<file path="config.mk">
export PLATFORM = asap7
export DESIGN_NAME = display_timing_gen
export DESIGN_NICKNAME = d
export VERILOG_FILES = /design/src/rtl/display_timing_pkg.sv /design/src/rtl/hv_counter.sv /design/src/rtl/display_timing_gen.sv
export SDC_FILE = /design/constraint.sdc
export NUM_CORES = 1
export LEC_CHECK = 0
export ABC_AREA = 1
export ABC_CLOCK_PERIOD_IN_PS = 201
export BUFFER_PORTS_ARGS = -buffer_cell BUFx4_ASAP7_75t_R
export CELL_PAD_IN_SITES_DETAIL_PLACEMENT = 0
export CELL_PAD_IN_SITES_GLOBAL_PLACEMENT = 1
export CORE_ASPECT_RATIO = 0.8
export CORE_MARGIN = 0.5
export CORE_UTILIZATION = 35
export CORNER = BC
export DETAILED_ROUTE_END_ITERATION = 8
export PLACE_DENSITY = 0.81
export SYNTH_ARGS = -nofsm -noshare
export SYNTH_HDL_FRONTEND = slang
export SYNTH_SLANG_ARGS = --single-unit
</file>
<file path="constraint.sdc">
# times in ps, capacitances in fF
create_clock -name clk -period 201 [get_ports clk]
set_input_delay 20.1 -clock clk [delete_from_list [all_inputs] [get_ports clk]]
set_output_delay 20.1 -clock clk [all_outputs]
set_load 2 [all_outputs]
</file>
<file path="src/rtl/display_timing_pkg.sv">
// Shared timing constants and helpers for the display output stage.
// Defaults describe 640x480 VGA raster timing.
package display_timing_pkg;

   localparam int CNT_W     = 10;
   localparam int CNT_RANGE = 1 << CNT_W;

   localparam int DEF_H_ACTIVE = 640;
   localparam int DEF_H_FP     = 16;
   localparam int DEF_H_SYNC   = 96;
   localparam int DEF_H_BP     = 48;
   localparam int DEF_V_ACTIVE = 480;
   localparam int DEF_V_FP     = 10;
   localparam int DEF_V_SYNC   = 2;
   localparam int DEF_V_BP     = 33;

   localparam logic DEF_SYNC_POL = 1'b0;

   typedef logic [CNT_W-1:0] cnt_t;

   typedef struct packed {
      logic active;
      logic hsync;
      logic vsync;
      logic frame_start;
      logic line_start;
   } region_t;

   function automatic logic in_window(input int val, input int lo, input int hi);
      return (val >= lo) && (val < hi);
   endfunction

endpackage

</file>
<file path="src/rtl/hv_counter.sv">
// Raster position counters: HCount runs across the line, VCount steps on
// each line wrap; both return to zero together at the end of a frame.
module hv_counter
   import display_timing_pkg::*;
#(
   parameter int H_TOTAL = 800,
   parameter int V_TOTAL = 525
) (
   input  logic clk,
   input  logic reset,
   input  logic clear_i,
   output cnt_t hcount_o,
   output cnt_t vcount_o
);

   localparam cnt_t H_LAST = cnt_t'(H_TOTAL - 1);
   localparam cnt_t V_LAST = cnt_t'(V_TOTAL - 1);

   cnt_t h_q, h_d;
   cnt_t v_q, v_d;

   always_comb begin
      // NOTE: defaults first so every path assigns h_d/v_d and no latch is inferred.
      h_d = h_q;
      v_d = v_q;
      if (clear_i) begin
         h_d = '0;
         v_d = '0;
      end else if (h_q == H_LAST) begin
         h_d = '0;
         v_d = (v_q == V_LAST) ? '0 : v_q + 1'b1;
      end else begin
         h_d = h_q + 1'b1;
      end
   end

   // NOTE: state registers use non-blocking assignments so all flops update together.
   always_ff @(posedge clk) begin
      if (reset) begin
         h_q <= '0;
         v_q <= '0;
      end else begin
         h_q <= h_d;
         v_q <= v_d;
      end
   end

   assign hcount_o = h_q;
   assign vcount_o = v_q;

endmodule

</file>
<file path="src/rtl/display_timing_gen.sv">
// Raster timing generator: decodes the counter position into sync/active
// regions, pulls pixels during active video and registers all display outputs.
module display_timing_gen
   import display_timing_pkg::*;
#(
   parameter int   H_ACTIVE = DEF_H_ACTIVE,
   parameter int   H_FP     = DEF_H_FP,
   parameter int   H_SYNC   = DEF_H_SYNC,
   parameter int   H_BP     = DEF_H_BP,
   parameter int   V_ACTIVE = DEF_V_ACTIVE,
   parameter int   V_FP     = DEF_V_FP,
   parameter int   V_SYNC   = DEF_V_SYNC,
   parameter int   V_BP     = DEF_V_BP,
   parameter logic SYNC_POL = DEF_SYNC_POL
) (
   input  logic             clk,
   input  logic             reset,
   input  logic             enable,
   input  logic [7:0]       PxIn,
   input  logic             PxValid,
   output logic             PxReady,
   output logic             HSync,
   output logic             VSync,
   output logic             DE,
   output logic [7:0]       PxOut,
   output logic             FrameStart,
   output logic             LineStart,
   output logic             Underflow,
   output logic [CNT_W-1:0] HCount,
   output logic [CNT_W-1:0] VCount
);

   localparam int H_TOTAL = H_ACTIVE + H_FP + H_SYNC + H_BP;
   localparam int V_TOTAL = V_ACTIVE + V_FP + V_SYNC + V_BP;

   if (H_TOTAL > CNT_RANGE) begin : g_h_total_err
      $error("display_timing_gen: H_TOTAL %0d exceeds counter range %0d", H_TOTAL, CNT_RANGE);
   end
   if (V_TOTAL > CNT_RANGE) begin : g_v_total_err
      $error("display_timing_gen: V_TOTAL %0d exceeds counter range %0d", V_TOTAL, CNT_RANGE);
   end

   cnt_t    hcount, vcount;
   region_t region;

   logic       hsync_q, hsync_d;
   logic       vsync_q, vsync_d;
   logic       de_q, de_d;
   logic [7:0] px_q, px_d;
   logic       frame_start_q, frame_start_d;
   logic       line_start_q, line_start_d;
   logic       underflow_q, underflow_d;

   hv_counter #(
      .H_TOTAL (H_TOTAL),
      .V_TOTAL (V_TOTAL)
   ) u_hv_counter (
      .clk      (clk),
      .reset    (reset),
      .clear_i  (~enable),
      .hcount_o (hcount),
      .vcount_o (vcount)
   );

   always_comb begin
      region.active      = (int'(hcount) < H_ACTIVE) && (int'(vcount) < V_ACTIVE);
      region.hsync       = in_window(int'(hcount), H_ACTIVE + H_FP, H_ACTIVE + H_FP + H_SYNC);
      region.vsync       = in_window(int'(vcount), V_ACTIVE + V_FP, V_ACTIVE + V_FP + V_SYNC);
      region.frame_start = (hcount == '0) && (vcount == '0);
      region.line_start  = (hcount == '0) && (int'(vcount) < V_ACTIVE);
   end

   assign PxReady = enable & region.active;

   // Timing never stalls: a missing pixel still produces a DE cycle, blanked to 0.
   always_comb begin
      de_d          = PxReady;
      px_d          = (PxReady && PxValid) ? PxIn : 8'h00;
      hsync_d       = (enable && region.hsync) ? SYNC_POL : ~SYNC_POL;
      vsync_d       = (enable && region.vsync) ? SYNC_POL : ~SYNC_POL;
      frame_start_d = enable & region.frame_start;
      line_start_d  = enable & region.line_start;
      underflow_d   = underflow_q | (PxReady & ~PxValid);
   end

   always_ff @(posedge clk) begin
      if (reset) begin
         hsync_q       <= ~SYNC_POL;
         vsync_q       <= ~SYNC_POL;
         de_q          <= 1'b0;
         px_q          <= 8'h00;
         frame_start_q <= 1'b0;
         line_start_q  <= 1'b0;
         underflow_q   <= 1'b0;
      end else begin
         hsync_q       <= hsync_d;
         vsync_q       <= vsync_d;
         de_q          <= de_d;
         px_q          <= px_d;
         frame_start_q <= frame_start_d;
         line_start_q  <= line_start_d;
         underflow_q   <= underflow_d;
      end
   end

   assign HSync      = hsync_q;
   assign VSync      = vsync_q;
   assign DE         = de_q;
   assign PxOut      = px_q;
   assign FrameStart = frame_start_q;
   assign LineStart  = line_start_q;
   assign Underflow  = underflow_q;
   assign HCount     = hcount;
   assign VCount     = vcount;

endmodule

</file>
==> flow_metrics.tcl, run 1 <==
set metrics [dict create \
    setup_violations 0 \
    setup_tns_ps 0 \
    via_count 1879 \
    cts.sinks 34 \
    ir_drop_mv 7.31 \
    p_per_area_nw_per_um2 15600 \
    critical_path_arrival_ps 175 \
    dpl_cell_area_um2 32.3 \
    p_total_mw 0.540 \
    synth_top_area_share 0.383 \
    viasPerCell 5.59 \
    internal_power_mw 0.426 \
    place_hpwl_um 375 \
    holdWs_ps 0.982 \
    max_freq_ghz 5.13 \
    placed_cells 314 \
    switchingPower_mw 0.114 \
    grt_use_total 0.0676 \
    cts_tree "done" \
    postLayoutCoreUtil 0.479 \
    hold_violations 0 \
    ys_types 24 \
    dieHeight_um 8.70 \
    num_antenna_cells 0 \
    crit_fanout 4 \
    min_period_ps 195 \
    cts_root_buf "BUFx2" \
    yosys_warnings 1 \
    gp_congestion 0.520 \
    leakage_nw 23.3 \
    drtPass1Iterations 3 \
    drc 0 \
    syn_inst 210 \
    worst_setup_path_end_kind "output port" \
    grt_max_degree 13 \
    dieArea_um2 92.3 \
    grt_pass1_vias 1806 \
    wl_m4_um 45 \
    port_buffers 46 \
    worstSkewPairLatency_ps 39 \
    pre_cts_slack_ps 3.63 \
    path_clk_slew_ps 26 \
    drive_above_1_share 0.382 \
    synth_area_leaders "DFFHQNx1 (38%), NOR2x1 (8.8%), NAND2x1 (6.8%), INVx1 (6.2%), XOR2x2 (5.6%)" \
    grt_pass1_wl_um 795 \
    synth_nets 222 \
    slew_violations 0 \
    syn_avg_cell_area_um2 0.123 \
    ff_latch_area_um2 9.93 \
    multiInputGateArea_um2 13.7 \
    combPwrFrac 0.079 \
    start_kind "register" \
    cts_max_path_buffers 2 \
    rsz0062_at_grt "false" \
    max_slew.worst_pin.slew_ps 50.9 \
    clockPowerShare 0.439 \
    status "completed" \
    yosysSeqAreaShare 0.383 \
    numCtsBuffers 5 \
    final_common_cell "BUFx4" \
    num_rows 28 \
    wl_m3_um 204 \
    period_share 0.970 \
    slew_headroom 0.841 \
    wl_m2_um 218 \
    ioPinCount 47 \
    yosysTopAreaCell "DFFHQNx1" \
    required_ps 181 \
    syn-cell-area_um2 25.9 \
    layout_common_cells "BUFx4 (46), INVx1 (37), DFFHQNx1 (33)" \
    core_um2 72.3 \
    fin_area_um2 34.6 \
    cts.htree.levels 2 \
    cap_viol_max_count 0 \
    netSwitchingFraction 0.211 \
    path_class "reg2out" \
    synth_seq_cells 34 \
    fin_ws_ps 6.00 \
    drt-initial-drc-count 35 \
    fin_cells 336 \
    die_w_um 10.6 \
    fill_cells 382 \
    final_antenna_net_count 0 \
    seqPwrFrac 0.481 \
    wl_um 480 \
    area_delta_synth_final_pct 33.6 \
    grt-ovfl-total 0 \
    start_util 0.359 \
    finish.net_count 291 \
    drt-wirelength-per-cell_um 1.43 \
    skew_ps 3.07 \
    hold_path_class "in2reg" \
]
[worst max-delay path: stages, from the launching register on]
cell      delay (ps)
DFFHQNx2          48
INVx2             12
OR5x1             37
AND2x4            19
BUFx4             19
[worst paths after layout]
kind | start | end | slack (ps) | cells past startpoint
min | reset | Underflow | 1 | 3
min reg2reg | Underflow | Underflow | 37 | 1
max | u_hv_counter.vcount_o[9] | PxReady | 6 | 4
max reg2reg | u_hv_counter.hcount_o[0] | u_hv_counter.vcount_o[4] | 6 | 7
[power groups by stage]
| stage | combinational [mW] | sequential [mW] | clock (mW) |
|---|---|---|---|
| 4_1_cts | 0.0431 | 0.260 | 0.241 |
| 6_report | 0.0428 | 0.260 | 0.237 |
| 2_1_floorplan | 0.0194 | 0.270 | 0 |
| 5_1_grt | 0.0447 | 0.260 | 0.247 |
| 3_3_place_gp | 0.0380 | 0.270 | 0 |
| 3_5_place_dp | 0.0381 | 0.270 | 0 |
[cell usage after synthesis]
| cell type | instances |
|---|---|
| DFFHQNx1 | 34 |
| AND2x2 | 9 |
| INVx2 | 3 |
| AND3x1 | 13 |
| NOR2x1 | 26 |
| OR5x1 | 3 |
| OAI21x1 | 10 |
| NAND2x2 | 2 |
| AND4x1 | 3 |
| NAND3x1 | 2 |
| OA21x2 | 4 |
| AO21x1 | 5 |
| AND2x4 | 1 |
| OR3x1 | 2 |
| AOI21x1 | 11 |
| BUFx6f | 2 |
| INVx4 | 1 |
| NOR3x1 | 2 |
| NOR2x2 | 3 |
| OR4x1 | 6 |
| NAND2x1 | 20 |
| INVx1 | 37 |
| BUFx3 | 2 |
| XOR2x2 | 9 |
[per-layer routing]
metal	global-route usage	share of wire
M7	0	0
M6	0	0
M3	0.121	0.43
M4	0.0258	0.094
M2	0.167	0.45
M5	0.0183	0.025
[area by class of cell]
class / count / share of cell area
clock buffer: 8 / 0.0333
inverter: 41 / 0.0543
multi-input combinational: 131 / 0.396
sequential: 34 / 0.287
tap: 56 / 0.0472
timing repair buffer: 66 / 0.182
[logic make-up (layout without fill, tap and decap cells)]
kind of cell / Yosys count / in the layout / synth area share
flip-flops: 34 / 34 / 0.383
XOR/XNOR: 9 / 9 / 0.0557
buffers and inverters: 45 / 115 / 0.0906
AND/OR/NAND/NOR: 92 / 92 / 0.344
AO/OA/AOI/OAI: 30 / 30 / 0.127
[registers in the layout, indices dropped and copies added (netlist names)]
register and count:
DE 1, FrameStart 1, HSync 1, LineStart 1
PxOut 8, Underflow 1, VSync 1, u_hv_counter.hcount_o 10
u_hv_counter.vcount_o 10
[timing repair]
action,CTS,global route
pin swaps,2,3
resized for setup,2,0
hold buffers,9,0
endpoints found under the setup margin,1,4
setup buffers,5,0
hold endpoints to repair,9,0
No activity file was read; power rests on OpenSTA's default activity.
==> inputs of run 2 (changes only) <==
Settings changed: ABC_AREA 1 to unset, CORE_ASPECT_RATIO 0.8 to 0.9, PLACE_DENSITY 0.81 to 0.82, SKIP_LAST_GASP set to 1.
==> flow_metrics.tcl, run 2 <==
set metrics [dict create \
    ioPinCount 47 \
    dieHeight_um 8.60 \
    gp_congestion 0.478 \
    max_freq_ghz 5.40 \
    grt_pass1_vias 1584 \
    drive_above_1_share 0.434 \
    startpoint "u_hv_counter.vcount_o[8]" \
    syn_avg_cell_area_um2 0.126 \
    yosysTopAreaCell "DFFHQNx1" \
    place_hpwl_um 324 \
    num_rows 28 \
    max_slew.worst_pin.slew_ps 44.0 \
    cts_tree "done" \
    syn_inst 179 \
    cts_max_path_buffers 2 \
    dieArea_um2 81.3 \
    area_delta_synth_final_pct 38.8 \
    setup_tns_ps 0 \
    hold_path_class "in2reg" \
    synth_top_area_share 0.441 \
    start_kind "register" \
    core_um2 63.3 \
    synth_seq_cells 34 \
    die_w_um 9.45 \
    ff_latch_area_um2 9.91 \
    fin_cells 307 \
    cts.htree.levels 2 \
    cts_root_buf "BUFx2" \
    start_util 0.355 \
    holdCritStartpoint "PxIn[7]" \
    placed_cells 290 \
    setup_violations 0 \
    multiInputGateArea_um2 9.93 \
    cts.sinks 34 \
    final_common_cell "BUFx4" \
    drtPass1Iterations 2 \
    min_period_ps 185 \
    hold_violations 0 \
    cp_slowest_stage_delay_ps 47 \
    worstSkewPairLatency_ps 38 \
    final_antenna_net_count 0 \
    worst_setup_path_end_kind "output port" \
    yosysSeqAreaShare 0.441 \
    cap_viol_max_count 0 \
    drt-initial-drc-count 42 \
    yosysMostFrequentCell "INVx1" \
    async_flop_share 0 \
    critical_path_arrival_ps 165 \
    via_count 1709 \
    grt_pass1_wl_um 684 \
    num_antenna_cells 0 \
    finish.net_count 262 \
    ir_drop_mv 5.67 \
    path_clk_slew_ps 24 \
    required_ps 181 \
    r2r-start "u_hv_counter.hcount_o[4]" \
    status "completed" \
    port_buffers 46 \
    drc 0 \
    crit_fanout 4 \
    synth_area_leaders "DFFHQNx1 (44%), INVx1 (7.0%), AND3x1 (6.2%), AND2x2 (5.4%), OR3x1 (5.4%)" \
    leakage_nw 22.2 \
    numCtsBuffers 5 \
    layout_common_cells "BUFx4 (46), INVx1 (36), DFFHQNx1 (34)" \
    p_per_area_nw_per_um2 17100 \
    ys_types 23 \
    slowest_stage "DFFHQNx1" \
    wl_um 423 \
    fill_cells 327 \
    grt_use_total 0.0664 \
    ys.flop_type "DFFHQNx1" \
    path_cells "OR4x1 > AND4x1 > BUFx4" \
    period_share 0.921 \
    slew_headroom 0.863 \
    synth_nets 191 \
    syn-cell-area_um2 22.5 \
    grt-ovfl-total 0 \
    r2r_slack_ps 21 \
    viasPerCell 5.57 \
    drt-wirelength-per-cell_um 1.38 \
    rsz0062_at_grt "false" \
    path_class "reg2out" \
    ys_top_cells_by_count "INVx1 (36), DFFHQNx1 (34), AND3x1 (16), AND2x2 (14), OR3x1 (14)" \
    grt_max_degree 15 \
    yosys_warnings 1 \
    skew_ps 3.17 \
    slew_violations 0 \
]
## run 2: path summary, 6_finish.rpt
path / end / depth (start not counted)
setup / recovery: PxReady / 3
setup reg to reg: u_hv_counter.hcount_o[9] / 5
hold / removal: PxOut[7] / 3
hold reg to reg: u_hv_counter.hcount_o[0] / 2
## run 2: kinds of logic (layout without fill, tap and decap cells)
kind of cell | after synthesis | after routing | synth area share
DFF | 34 | 34 | 0.441
buffers and inverters | 46 | 118 | 0.117
and+or+nand+nor | 77 | 77 | 0.319
AOI/OAI and AO/OA | 18 | 18 | 0.0940
xor gates and xnor gates | 4 | 4 | 0.0285
## run 2: what timing repair did
action | CTS | global route
setup buffers | 0 | 0
gates resized for setup | 0 | 0
hold buffers | 8 | 1
hold endpoints to repair | 8 | 1
## run 2: critical path, delay by kind of cell (launching register included)
kind | cells | cell delay (ps)
buffers and inverters | 1 | 23
DFF | 1 | 47
and+or+nand+nor | 2 | 56
## run 2: metrics by stage
step / setup slack, ps / hold WS, ps / util / power [mW] / cell area (um^2)
2_1_floorplan: 2.25 / 23.1 / - / 0.288 / 22.5
3_3_place_gp: 21.8 / 40.7 / 0.465 / 0.306 / 29.4
3_5_place_dp: 19.6 / 40.8 / 0.465 / 0.306 / 29.4
4_1_cts: 15.3 / 1.56 / 0.492 / 0.537 / 31.1
5_1_grt: 9.26 / 6.93 / 0.493 / 0.547 / 31.2
6_report: 15.9 / 9.73 / 0.493 / 0.535 / 31.2
## run 2: area by class of cell
| class | instances | share of cell area |
|---|---|---|
| clock buffers | 8 | 0.0369 |
| inverters | 36 | 0.0504 |
| multi-input cells | 99 | 0.318 |
| flip-flops and latches | 34 | 0.318 |
| well taps | 56 | 0.0523 |
| repair buffers | 74 | 0.225 |
## run 2: metal layers
metal	share of wire	vias to the layer above	routed length, um	GRT usage
M3	0.47	84	197	0.126
M5	0.031	0	13	0.0258
M7	0	-	0	0
M1	-	732	-	-
M2	0.42	874	177	0.150
M6	0	0	0	0
M4	0.083	19	35	0.0225
## run 2: power by group
group	leakage (nW)	switching, mW	internal (mW)
logic	15.7	0.0157	0.0252
registers	5.50	0.00130	0.257
clock network	0.989	0.0906	0.145
total	22.2	0.108	0.427
==> inputs of run 3 (changes only) <==
Settings changed: ABC_CLOCK_PERIOD_IN_PS 201 to 220.
Clock period 201 ps to 220 ps, I/O delays scaled along.
==> flow_metrics.tcl, run 3 (same netlist as run 2, synthesis figures left out) <==
set metrics [dict create \
    skew_ps 3.15 \
    gp_congestion 0.482 \
    cts.htree.levels 2 \
    worstSkewPairLatency_ps 37 \
    worst_setup_path_end_kind "output port" \
    min_period_ps 185 \
    start_util 0.355 \
    start_kind "register" \
    num_antenna_cells 0 \
    area_delta_synth_final_pct 35.0 \
    slew_headroom 0.844 \
    hold_end "LineStart" \
    cts_root_buf "BUFx2" \
    r2r-end "u_hv_counter.vcount_o[0]" \
    path_class "reg2out" \
    hold_path_class "in2reg" \
    postLayoutCoreUtil 0.479 \
    post-cts-setup-buffer-count 0 \
    grt-ovfl-total 0 \
    dieHeight_um 8.60 \
    drc 0 \
    fin_cells 301 \
    grt_max_degree 15 \
    max_slew.worst_pin.slew_ps 50.1 \
    num_rows 28 \
    cp_slowest_stage_delay_ps 47 \
    cts_tree "done" \
    period_share 0.842 \
    rsz0062_at_grt "false" \
    die_w_um 9.45 \
    slew_violations 0 \
    drt-wirelength-per-cell_um 1.37 \
    reg2reg_depth 5 \
    grt_pass1_wl_um 673 \
    wl_um 412 \
    setup_tns_ps 0 \
    final_antenna_net_count 0 \
    setup_violations 0 \
    drtPass1Iterations 3 \
    placed_cells 285 \
    grt_pass1_vias 1563 \
    port_buffers 46 \
    cts.sinks 34 \
    place_hpwl_um 316 \
    hold_depth 2 \
    ir_drop_mv 4.27 \
    critical_path_arrival_ps 163 \
    p_per_area_nw_per_um2 14100 \
    r2r_slack_ps 37 \
    required_ps 198 \
    drt-initial-drc-count 52 \
    final_common_cell "BUFx4" \
    holdCritStartpoint "enable" \
    grt_use_total 0.0640 \
    drive_above_1_share 0.420 \
    via_count 1689 \
    post_cts_resized 0 \
    crit_fanout 4 \
    ioPinCount 47 \
    hold_violations 0 \
    core_um2 63.3 \
    finish.net_count 256 \
    layout_common_cells "BUFx4 (46), INVx1 (36), DFFHQNx1 (34)" \
    cap_viol_max_count 0 \
    leakage_nw 20.9 \
    max_freq_ghz 5.40 \
    path_cells "OR4x1 > AND4x1 > BUFx4" \
    r2r-start "u_hv_counter.hcount_o[2]" \
    viasPerCell 5.61 \
    slowest_stage "DFFHQNx1" \
    dieArea_um2 81.3 \
    path_clk_slew_ps 23 \
    status "completed" \
    cts_max_path_buffers 2 \
    numCtsBuffers 5 \
    p_total_mw 0.428 \
]
-- run 3: cell types whose count changed in the layout (fill, tap and decap cells not counted), sizes merged --
| cell | delta |
|---|---|
| BUF | -6 |
-- run 3: stage by stage --
stage	instance area (um^2)	hold slack, ps	setup WS [ps]
final	30.3	5.48	34.8
after floorplan	22.5	25.0	21.3
after CTS	29.8	0.0338	34.3
after global placement	29.0	42.6	35.8
after global routing	30.3	3.08	29.2
after detailed placement	29.0	42.6	33.8
-- run 3: power breakdown --
part / leakage [nW] / internal, mW / switching (mW)
Combinational: 14.9 / 0.0227 / 0.0141
Sequential: 5.50 / 0.235 / 0.00124
Clock: 0.576 / 0.0778 / 0.0773
Total: 20.9 / 0.335 / 0.0926
-- run 3: worst max path at each step --
stage                                        start                       end  slack, ps
after floorplan           u_hv_counter.hcount_o[4]  u_hv_counter.vcount_o[8]         21
after global placement    u_hv_counter.hcount_o[2]  u_hv_counter.hcount_o[9]         36
after detailed placement  u_hv_counter.hcount_o[2]  u_hv_counter.hcount_o[9]         34
after CTS                 u_hv_counter.vcount_o[8]                   PxReady         34
after global routing      u_hv_counter.vcount_o[8]                   PxReady         29
final                     u_hv_counter.vcount_o[8]                   PxReady         35
-- run 3: timing repair --
action / in CTS / in global routing
endpoints found under the setup margin: 0 / 0
hold endpoints to repair: 0 / 8
hold buffers: 0 / 8
-- run 3: layout make-up --
cell class | count | area [um^2]
fillers | 328 | 32.9
multi-input cells | 99 | 9.93
flip-flops and latches | 34 | 9.91
repair buffers | 68 | 6.50
well taps | 56 | 1.63
inverters | 36 | 1.57
clock buffers | 8 | 0.787
-- run 3: critical path, delay by kind of cell, from the launching register on --
family,cells,cell delay [ps]
buffers and inverters,1,22
and+or+nand+nor,2,56
DFF,1,47
-- run 3: per-layer routing --
layer	part of all wire	GRT usage	wire, um
M2	0.41	0.152	169
M3	0.46	0.114	191
M4	0.092	0.0261	38
M5	0.029	0.0233	12
M6	0	0	0
M7	0	0	0
